[src/rtl/uart_frame_parser_pkg.sv]
// uart_frame_parser_pkg: shared types and constants for the frame parser
package uart_frame_parser_pkg;
    typedef logic [7:0] u8;
    typedef logic [15:0] u16;
    localparam u8 DEFAULT_SYNC = 8'hA5;
    typedef enum logic [1:0] {HUNT, LEN, PAYLOAD, CSUM} frame_state_e;
    typedef enum logic [1:0] {ERR_NONE, ERR_BAD_LEN, ERR_BAD_CSUM, ERR_TIMEOUT} err_code_e;
endpackage

[src/rtl/uart_frame_parser.sv]
// uart_frame_parser: pops receiver FIFO bytes and sequences SYNC/LEN/payload/CSUM frames
// into a valid/ready payload stream with a per-frame ok/err verdict.
module uart_frame_parser
    import uart_frame_parser_pkg::*;
#(
    parameter u8  SYNC_BYTE      = DEFAULT_SYNC,
    parameter int MAX_LEN        = 64,
    parameter int TIMEOUT_CYCLES = 100000,
    localparam int TO_W          = $clog2(TIMEOUT_CYCLES + 1)
) (
    input  logic       clk,
    input  logic       srst,
    input  logic       rx_empty,
    input  logic [7:0] rx_dout,
    output logic       rx_rd_en,
    output logic [7:0] m_data,
    output logic       m_valid,
    input  logic       m_ready,
    output logic       m_last,
    output logic       frame_ok,
    output logic       frame_err,
    output logic [1:0] err_code
);
    frame_state_e    state_q, state_d;
    err_code_e       code_q, code_d;
    logic            pend_q, m_valid_q, m_valid_d, m_last_q, m_last_d;
    logic            ok_q, ok_d, err_q, err_d;
    u8               m_data_q, m_data_d, csum_q, csum_d, rem_q, rem_d;
    logic [TO_W-1:0] to_q, to_d;

    // A pop waits for the output register to drain, so a verdict can never overtake the last beat.
    assign rx_rd_en  = !srst && !rx_empty && !pend_q && !m_valid_q;
    assign m_data    = m_data_q;
    assign m_valid   = m_valid_q;
    assign m_last    = m_last_q;
    assign frame_ok  = ok_q;
    assign frame_err = err_q;
    assign err_code  = code_q;

    always_comb begin
        state_d   = state_q;
        code_d    = code_q;
        m_data_d  = m_data_q;
        m_valid_d = m_valid_q && !m_ready;
        m_last_d  = m_last_q && m_valid_d;
        ok_d      = 1'b0;
        err_d     = 1'b0;
        csum_d    = csum_q;
        rem_d     = rem_q;
        to_d      = (state_q == HUNT) ? '0 : (m_valid_q && !m_ready) ? to_q : to_q + 1'b1;
        if (pend_q) begin
            to_d = '0;
            case (state_q)
                HUNT: if (rx_dout == SYNC_BYTE) state_d = LEN;
                LEN: begin
                    csum_d = rx_dout;
                    rem_d  = rx_dout;
                    if (rx_dout == 8'd0) begin
                        state_d = CSUM;
                    end else if (32'(rx_dout) > MAX_LEN) begin
                        err_d   = 1'b1;
                        code_d  = ERR_BAD_LEN;
                        state_d = HUNT;
                    end else begin
                        state_d = PAYLOAD;
                    end
                end
                PAYLOAD: begin
                    m_data_d  = rx_dout;
                    m_valid_d = 1'b1;
                    m_last_d  = rem_q == 8'd1;
                    csum_d    = csum_q ^ rx_dout;
                    rem_d     = rem_q - 8'd1;
                    if (rem_q == 8'd1) state_d = CSUM;
                end
                CSUM: begin
                    ok_d    = rx_dout == csum_q;
                    err_d   = rx_dout != csum_q;
                    state_d = HUNT;
                    if (rx_dout != csum_q) code_d = ERR_BAD_CSUM;
                end
                default: ;
            endcase
        end else if (to_d == TO_W'(TIMEOUT_CYCLES)) begin
            err_d    = 1'b1;
            code_d   = ERR_TIMEOUT;
            state_d  = HUNT;
            m_last_d = 1'b0;
            to_d     = '0;
        end
    end

    always_ff @(posedge clk) begin
        if (srst) begin
            state_q   <= HUNT;
            code_q    <= ERR_NONE;
            pend_q    <= 1'b0;
            m_data_q  <= '0;
            m_valid_q <= 1'b0;
            m_last_q  <= 1'b0;
            ok_q      <= 1'b0;
            err_q     <= 1'b0;
            csum_q    <= '0;
            rem_q     <= '0;
            to_q      <= '0;
        end else begin
            state_q   <= state_d;
            code_q    <= code_d;
            pend_q    <= rx_rd_en;
            m_data_q  <= m_data_d;
            m_valid_q <= m_valid_d;
            m_last_q  <= m_last_d;
            ok_q      <= ok_d;
            err_q     <= err_d;
            csum_q    <= csum_d;
            rem_q     <= rem_d;
            to_q      <= to_d;
        end
    end
endmodule

[config.mk]
export PLATFORM = ihp-sg13g2
export DESIGN_NAME = uart_frame_parser
export DESIGN_NICKNAME = d
export VERILOG_FILES = /design/src/rtl/uart_frame_parser_pkg.sv /design/src/rtl/uart_frame_parser.sv
export SDC_FILE = /design/constraint.sdc
export NUM_CORES = 1
export LEC_CHECK = 0
export ABC_AREA = 1
export BUFFER_PORTS_ARGS = -buffer_cell sg13g2_buf_2
export CELL_PAD_IN_SITES_DETAIL_PLACEMENT = 2
export CELL_PAD_IN_SITES_GLOBAL_PLACEMENT = 2
export CORE_UTILIZATION = 35
export DETAILED_ROUTE_END_ITERATION = 8
export GPL_TIMING_DRIVEN = 0
export PLACE_DENSITY_LB_ADDON = 0.1
export SYNTH_ARGS = -nofsm -noshare
export SYNTH_HDL_FRONTEND = slang
export SYNTH_SLANG_ARGS = --single-unit
[constraint.sdc]
create_clock -name clk -period 2.05 [get_ports clk]
set_input_delay 0.3075 -clock clk [delete_from_list [all_inputs] [get_ports clk]]
set_output_delay 0.3075 -clock clk [all_outputs]
set_load 0.005 [all_outputs]
==> run_results.csv, run 1 <==
group,metric,value,unit
drt,vias,2457,
outcome,status,"complete, but fails checks",
global_routing,track_usage,6.985,%
placement,gp_congestion,0.5242,
power,p_leak,449.6,nW
placement,post_dp_cell_area,0.005485,sq mm
clocking,cts_sinks,50,
timing,fanout_violations,0,
logic_synthesis,syn_avg_cell_area,15.04,sq um
global_routing,antenna_found_initial,0,
placement,dp_hpwl,8672,um
worst_hold_path,hold_start,"rx_empty",
clocking,cts_root_buffer,"buf_4",
timing,holdWs,195.1,ps
power,ir_drop,5.668,mV
timing,finalSetupViolations,1,
global_routing,grt_max_degree,9,
global_routing,grt_pass1_wl,18330,um
global_routing,grt_pass1_vias,2739,
clocking,htree_levels,3,
timing,period_share,100.1,%
critical_path,r2r_end,"err_code[0]",
critical_path,crit_type,"register to register",
critical_path,cp_common_cell,"nand2_2",
finish,synthToLayoutAreaGrowth,27.14,%
logic_synthesis,syn_inst,320,
floorplanning,fp.dieH,152.3,um
critical_path,required,2170,ps
timing,setup_tns,-1.420,ps
global_routing,grt_use_metal2,19.17,%
global_routing,grt_util_metal4,0,%
critical_path,start_kind,"register",
critical_path,worstPathCellList,"nand2_2, nand4_1, nor3_2, buf_1, nand4_1, buf_4, nor3_2, nand4_1, buf_1, nand2_2, nor2_2, nor2_2, nand2_2, nor2_2, nand3_1, nand2_2, nand2_2, nand2b_1, nor2b_2",
power,powerDensity,294.0,mW/mm^2
drt,post-route-drc-count,0,
clocking,cts_buffers,9,
critical_path,regToRegSetupSlack,-1,ps
placement,pre_cts_ws,-632.6,ps
outcome,violations,"setup timing",
timing,drv_slew,0,
floorplanning,io_pins,27,
logic_synthesis,synth_area,0.004814,sq mm
critical_path,r2r_cells,19,
timing,skew,13.28,ps
worst_hold_path,hp-class,"primary input to register",
drt,wl_per_cell,25.70,um
timing,fmax,487.5,MHz
logic_synthesis,synthTopCellsByArea,"dfrbpq_1 (51%), a21oi_1 (6.8%), o21ai_1 (5.7%)",
critical_path,critPathLaunch,"m_valid",
timing,hold_viol,0,
critical_path,path_max_fanout,4,
finish,final_nets,467,
global_routing,grt_overflow_total,0,
clocking,clk_latency,250,ps
critical_path,cp.arrival,2170,ps
timing,worst_slack,-1.420,ps
finish,final_cell_mix,"tiehi (50), buf_1 (49), dfrbpq_1 (47)",
timing,worst_slew_pin_slew,392.5,ps
finish,design_area,0.006120,sq mm
critical_path,slowest_delay,200,ps
critical_path,rr_startpoint,"m_valid",
drt,dr.pass1.iters,4,
drt,viasPerCell,5.353,
global_routing,globalRoutemetal3Util,9.917,%
logic_synthesis,post-synth-top-area-cell,"dfrbpq_1",
timing,timing.final.crit_period,2051,ps
floorplanning,row_count,30,
placement,port_buffers,26,
floorplanning,core,0.01323,sq mm
worst_hold_path,whs_endpoint,"pend_q",
clocking,cts_hold_buf,0,
timing,rsz0062_at_grt,"yes",
clocking,clk_pin_slew,50,ps
worst_hold_path,hold_depth,2,
floorplanning,dieArea,0.02319,sq mm
finish,mostFrequentLayoutCell,"tiehi",
floorplanning,start_util,36.39,%
finish,fillCellCount,915,
flow_run,maxCapViolations,0,
timing,relSlewSlack,84.35,%
power,power.total,0.001799,W
drt,drt-total-wl,11800,um
finish,drive_gt1_share,18.30,%
critical_path,crit_path_end_kind,"register",
floorplanning,n_tap_cell,0,
logic_synthesis,synth_top_area_share,50.89,%
logic_synthesis,synth.distinct_cells,26,
logic_synthesis,yosysWarnings,1,
drt,drt_iter0_drc,158,
logic_synthesis,yosysSeqAreaShare,50.89,%
drt,ant_nets,0,
clocking,cts_tree,"done",
global_routing,busiest_layer,"Metal2",
logic_synthesis,synth_seq_cells,50,
finish,antenna_cells,0,
critical_path,cp_slowest_cell,"dfrbpq_2",
floorplanning,fp.dieW,152.3,um
clocking,clock_path_buffers,2,
-- kinds of logic (layout without fill, tap and decap cells) --
kind of cell / count (synthesis) / in the layout / share of synthesized area (%)
compound gates: 75 / 75 / 15.04
xor+xnor: 15 / 15 / 4.523
buf+inv: 50 / 140 / 6.219
flops: 50 / 50 / 50.89
other cells: 1 / 50 / 0.1508
simple gates: 129 / 129 / 23.18
-- cell type report --
cell class	count	area [sq um]	area share [%]
timing repair buffer	75	662.3	10.82
buffer	9	81.65	1.334
inverter	41	232.2	3.795
multi-input combinational	219	2163	35.34
sequential	50	2455	40.11
tie	50	362.9	5.929
clock buffer	9	130.6	2.135
clock inverter	6	32.66	0.5336
-- cells in the mapped netlist (all sizes together) --
master  count
dfrbpq     50
inv        41
nor2       37
a21oi      36
nand2      32
o21ai      30
nand3      15
nor2b      11
buf         9
xor2        9
nor3        8
nor4        8
nand2b      7
nand4       7
a221oi      6
xnor2       6
a21o        3
and2        2
nand3b      2
tiehi       1
-- per-layer routing --
layer   vias up  routed length (um)
Metal5        -                   0
Metal4        0                  95
Metal3       19                4597
Metal2     1098                7103
Metal1     1340                   -
-- report_power, final --
group	switching [W]	internal (W)
Sequential	0.00000133	0.00131
Combinational	0.0000482	0.0000263
Clock	0.000238	0.000171
-- critical path: cells and delay by family (launching register included) --
family | cells | cell delay (ps)
DFF | 1 | 200
buffers and inverters | 3 | 340
and+or+nand+nor | 16 | 1380
-- flip-flops by register name (all words and copies together), names as in the netlist --
name	count
to_q	17
csum_q	8
m_data	8
rem_q	8
err_code	2
state_q	2
frame_err	1
frame_ok	1
m_last	1
m_valid	1
pend_q	1
-- stage by stage --
step | cells | utilization (%)
6_report | 459 | 46.27
2_1_floorplan | 369 | -
3_3_place_gp | 395 | 40.86
4_1_cts | 445 | 44.69
5_1_grt | 459 | 46.27
3_5_place_dp | 406 | 41.47
-- how the worst max path moves through the flow --
stage / endpoint / slack, ps / depth (start not counted)
after floorplan: to_q[10] / 100 / 13
after global placement: to_q[8] / -440 / 15
after detailed placement: to_q[13] / -630 / 18
after CTS: err_code[0] / -40 / 16
after global routing: err_code[0] / -260 / 19
final: err_code[0] / -1 / 19
-- timing repair --
| action | 4_1_cts | 5_1_grt |
|---|---|---|
| setup buffers | 25 | 16 |
| pin swaps | 17 | 15 |
| resized for setup | 20 | 21 |
| setup endpoints to repair | 23 | 23 |
No activity file was read; power rests on OpenSTA's default activity.
==> run 2: changes to the inputs <==
CORE_UTILIZATION = 40   (was 35)
clock period = 2.42 ns   (was 2.05 ns; I/O delays follow)
==> run 2 against run 1 <==
Register-to-register slack improved by 160 ps. Clock power is 18% lower. Largest cell class unchanged. Hold slack improved by 60 ps. Largest power group unchanged. The flow now finishes without violations.
==> run_results.csv, run 2 (synthesized netlist as in run 1, its figures left out) <==
group,metric,value,unit
global_routing,grt_overflow_total,0,
clocking,cts_root_buffer,"buf_4",
placement,post_dp_cell_area,0.005485,sq mm
critical_path,worstPathCellList,"buf_2, inv_4, nand2_2, nand4_1, nor3_2, nand3_1, nor3_2, nand3_1, buf_1, buf_1, buf_1, nand2_1, nor2_1, nand2_1, nor2_1, nand2_1, nor2_2, a21o_1, nand2b_1, buf_2, buf_4, nor2b_1",
finish,fin_cells,435,
placement,dp_hpwl,8483,um
global_routing,globalRoutemetal3Util,10.07,%
clocking,cts_sinks,50,
critical_path,crit_type,"primary input to register",
global_routing,grt_use_metal2,19.94,%
floorplanning,row_count,28,
floorplanning,dieArea,0.02094,sq mm
placement,port_buffers,26,
floorplanning,core,0.01158,sq mm
drt,drt-total-wl,10800,um
clocking,cts_buffers,9,
flow_run,maxCapViolations,0,
power,ir_drop,3.079,mV
clocking,clk_latency,240,ps
timing,worst_slew_pin_slew,369.3,ps
critical_path,cp.arrival,2380,ps
clocking,clock_path_buffers,2,
clocking,cts_tree,"done",
finish,top_register,"to_q",
critical_path,cp_slowest_cell,"nand4_1",
finish,synthToLayoutAreaGrowth,20.24,%
critical_path,required,2530,ps
clocking,htree_levels,3,
global_routing,track_usage,7.190,%
global_routing,grt_util_metal4,0,%
clocking,clk_pin_slew,50,ps
timing,setup_tns,0,ps
timing,holdWs,254.8,ps
critical_path,rr_startpoint,"m_valid",
placement,gp_congestion,0.5168,
timing,fanout_violations,0,
timing,fmax,440.3,MHz
drt,viasPerCell,5.434,
finish,largest_reg_flops,17,
timing,skew,6.683,ps
critical_path,path_delay_family,"simple AND/OR/NAND/NOR gates",
floorplanning,io_pins,27,
timing,finalSetupViolations,0,
critical_path,crit_buf_inv,7,
finish,final_cell_mix,"tiehi (50), dfrbpq_1 (49), inv_1 (44)",
floorplanning,start_util,41.56,%
drt,vias,2364,
placement,dp_cells,406,
timing,relSlewSlack,85.27,%
drt,drt_iter0_drc,110,
critical_path,crit_path_end_kind,"register",
drt,post-route-drc-count,0,
critical_path,cp.depth,22,
drt,dr.pass1.iters,4,
finish,drive_gt1_share,12.64,%
critical_path,slowest_delay,210,ps
worst_hold_path,hp-class,"primary input to register",
global_routing,grt_pass1_vias,2571,
global_routing,grt_max_degree,9,
finish,antenna_cells,0,
worst_hold_path,hold_depth,2,
power,p_leak,370.9,nW
finish,design_area,0.005788,sq mm
critical_path,regToRegSetupSlack,160,ps
global_routing,grt_pass1_wl,17050,um
timing,drv_slew,0,
floorplanning,n_tap_cell,0,
critical_path,r2r_cells,20,
global_routing,busiest_layer,"Metal2",
floorplanning,fp.dieW,144.7,um
timing,hold_viol,0,
drt,wl_per_cell,24.83,um
global_routing,antenna_found_initial,0,
power,power.total,0.001506,W
critical_path,path_max_fanout,8,
floorplanning,fp.dieH,144.7,um
critical_path,critPathLaunch,"m_ready",
critical_path,start_kind,"primary input",
timing,period_share,93.84,%
finish,final_nets,443,
worst_hold_path,hold_start,"rx_empty",
finish,mostFrequentLayoutCell,"tiehi",
timing,timing.final.crit_period,2271,ps
timing,rsz0062_at_grt,"yes",
drt,ant_nets,0,
outcome,status,"completed",
power,powerDensity,260.3,mW/mm^2
[run 2: what timing repair did]
action	CTS	global route
hold buffers	0	0
setup buffers	3	11
endpoints found under the setup margin	8	18
gates resized for setup	1	7
pin swaps	2	10
[run 2: area by class of cell]
class	instances	area, sq um
Multi-Input combinational cell	219	2076
Fill cell	759	5795
Inverter	41	232.2
Tie cell	50	362.9
Timing Repair Buffer	51	435.5
Clock buffer	9	130.6
Sequential cell	50	2451
Buffer	9	67.13
Clock inverter	6	32.66
[run 2: worst register-to-register path, stage delays in order, from the launching register on]
cell	delay [ps]
dfrbpq_2	210
nand2_2	60
nand4_1	210
nor3_2	190
nand3_1	170
nor3_2	120
nand3_1	160
buf_1	110
buf_1	70
buf_1	60
nand2_1	50
nor2_1	40
nand2_1	40
nor2_1	40
nand2_1	50
nor2_2	40
a21o_1	140
nand2b_1	120
buf_2	100
buf_4	100
nor2b_1	70
[run 2: power breakdown]
part           switching, W  internal (W)  total (W)
combinational     0.0000386     0.0000160  0.0000546
sequential       0.00000102       0.00111    0.00111
clock              0.000192      0.000145   0.000337
[run 2: metal layers]
| metal | wire [um] | part of all wire, % |
|---|---|---|
| Metal2 | 6482 | 60 |
| Metal3 | 4294 | 40 |
| Metal4 | 24 | 0.22 |
| Metal5 | 0 | 0 |
[run 2: worst paths after layout]
check,to
setup / recovery,to_q[7]
hold / removal,pend_q
setup reg to reg,to_q[7]
hold reg to reg,pend_q
[run 2: metrics by stage]
step / utilization, % / setup WS, ps
6_report: 49.97 / 149.1
5_1_grt: 49.97 / -39.74
4_1_cts: 49.00 / 28.27
3_5_place_dp: 47.35 / -294.6
3_3_place_gp: 46.66 / -114.1
2_1_floorplan: - / 417.2
==> run 3: changes to the inputs <==
RECOVER_POWER = 100   (was not set)
==> run 3 against run 2 <==
Power hardly changed. Clock skew shrank 0.72 ps. Largest cell class unchanged. Count of clock-buffer cells in the layout is the same. Critical endpoint unchanged. Non-clock buffer count did not move. Register-to-register slack about the same. Utilization is 0.20 points lower. Flip-flop and latch count is the same. Hold slack about the same. Cell area fell by 0.41%. Clock power is essentially flat.
==> run_results.csv, run 3 (synthesized netlist as in run 1, its figures left out) <==
group,metric,value,unit
finish,final_nets,443,
clocking,cts_root_buffer,"buf_4",
floorplanning,core,0.01158,sq mm
critical_path,crit_type,"primary input to register",
placement,pre_cts_ws,-294.6,ps
drt,wl_per_cell,24.85,um
finish,mostFrequentLayoutCell,"tiehi",
placement,dp_hpwl,8483,um
drt,ant_nets,0,
timing,fmax,439.0,MHz
floorplanning,row_count,28,
timing,relSlewSlack,85.67,%
floorplanning,n_tap_cell,0,
placement,port_buffers,26,
critical_path,worstPathCellList,"buf_2, inv_4, nand2_2, nand4_1, nor3_2, nand3_1, nor3_2, nand3_1, buf_1, buf_1, buf_1, nand2_1, nor2_1, nand2_1, nor2_1, nand2_1, nor2_2, a21o_1, nand2b_1, buf_2, buf_4, nor2b_1",
global_routing,grt_pass1_wl,17050,um
flow_run,maxCapViolations,0,
placement,gp_congestion,0.5168,
power,ir_drop,3.067,mV
global_routing,track_usage,7.190,%
finish,largest_reg_flops,17,
critical_path,required,2530,ps
placement,dp_cells,406,
critical_path,crit_path_end_kind,"register",
clocking,cts_buffers,9,
clocking,cts_tree,"done",
clocking,clk_pin_slew,50,ps
timing,skew,5.963,ps
global_routing,grt_max_degree,9,
floorplanning,dieArea,0.02094,sq mm
drt,vias,2382,
clocking,clock_path_buffers,2,
critical_path,path_max_fanout,8,
timing,period_share,94.13,%
finish,top_register,"to_q",
floorplanning,io_pins,27,
timing,drv_slew,0,
timing,worst_slew_pin_slew,359.3,ps
timing,fanout_violations,0,
drt,post-route-drc-count,0,
timing,hold_viol,0,
drt,dr.pass1.iters,4,
clocking,cts_sinks,50,
finish,antenna_cells,0,
global_routing,antenna_found_initial,0,
timing,timing.final.crit_period,2278,ps
critical_path,cp.arrival,2390,ps
clocking,htree_levels,3,
floorplanning,start_util,41.56,%
finish,final_cell_mix,"tiehi (50), dfrbpq_1 (49), inv_1 (44)",
critical_path,crit_buf_inv,7,
drt,drt-total-wl,10810,um
finish,synthToLayoutAreaGrowth,19.75,%
outcome,status,"completed",
timing,worst_slack,142.0,ps
power,power.total,0.001506,W
floorplanning,fp.dieH,144.7,um
critical_path,path_delay_family,"simple AND/OR/NAND/NOR gates",
finish,drive_gt1_share,9.655,%
finish,fin_cells,435,
critical_path,cp_slowest_cell,"nand4_1",
global_routing,grt_pass1_vias,2571,
timing,finalSetupViolations,0,
power,p_leak,370.5,nW
critical_path,start_kind,"primary input",
global_routing,grt_overflow_total,0,
timing,setup_tns,0,ps
floorplanning,fp.dieW,144.7,um
drt,drt_iter0_drc,100,
power,powerDensity,261.2,mW/mm^2
timing,rsz0062_at_grt,"yes",
clocking,clk_latency,240,ps
worst_hold_path,hp-class,"primary input to register",
critical_path,slowest_delay,210,ps
drt,viasPerCell,5.476,
==> run 3: cell types whose count changed in the layout (fill, tap and decap cells not counted) <==
| cell | before | now |
|---|---|---|
| buf_2 | 29 | 16 |
| buf_1 | 29 | 42 |
==> run 3: cell type report <==
type                    instances  area (sq um)
flip-flops and latches         50          2451
multi-input cells             219          2076
clock inverters                 6         32.66
plain buffers                   9         67.13
clock buffers                   9         130.6
inverters                      41         232.2
tie cells                      50         362.9
repair buffers                 51         411.9
fillers                       766          5819
==> run 3: worst register-to-register path, stage by stage, from the launching register on <==
cell	delay [ps]
dfrbpq_2	210
nand2_2	60
nand4_1	210
nor3_2	190
nand3_1	170
nor3_2	120
nand3_1	160
buf_1	110
buf_1	70
buf_1	60
nand2_1	50
nor2_1	40
nand2_1	40
nor2_1	40
nand2_1	50
nor2_2	40
a21o_1	140
nand2b_1	120
buf_2	100
buf_4	100
nor2b_1	70
==> run 3: timing repair <==
item                       in CTS  in global routing
resized for setup               1                  7
setup endpoints to repair       8                 18
setup buffers                   3                 11
hold endpoints to repair        0                  0
hold buffers                    0                  0
pin swaps                       2                 10
==> run 3: path summary, 6_finish.rpt <==
check                  to     start  cells after the start  slack [ps]
setup / recovery  to_q[7]   m_ready                     22         140
hold / removal     pend_q  rx_empty                      2         260
setup reg to reg  to_q[7]   m_valid                     20         150
hold reg to reg    pend_q   m_valid                      1         300
==> run 3: per-stage QoR <==
stage               hold slack [ps]  util, %  cell area, sq um
global placement              317.4    46.66              5405
finish                        255.1    49.77              5764
global route                  222.9    49.77              5764
floorplan                     276.2        -              5169
CTS                           245.7    49.00              5675
detailed placement            326.5    47.35              5485
==> run 3: layer usage <==
metal / vias up / routed length [um] / GRT usage [%]
Metal1: 1287 / - / -
Metal2: 1088 / 6476 / 19.94
Metal3: 7 / 4309 / 10.07
Metal4: 0 / 23 / 0
Metal5: - / 0 / 0
==> run 3: power by group <==
| part | switching [W] | internal (W) | total, W |
|---|---|---|---|
| clock network | 0.000191 | 0.000145 | 0.000336 |
| logic | 0.0000388 | 0.0000160 | 0.0000548 |
| registers | 0.00000101 | 0.00111 | 0.00111 |
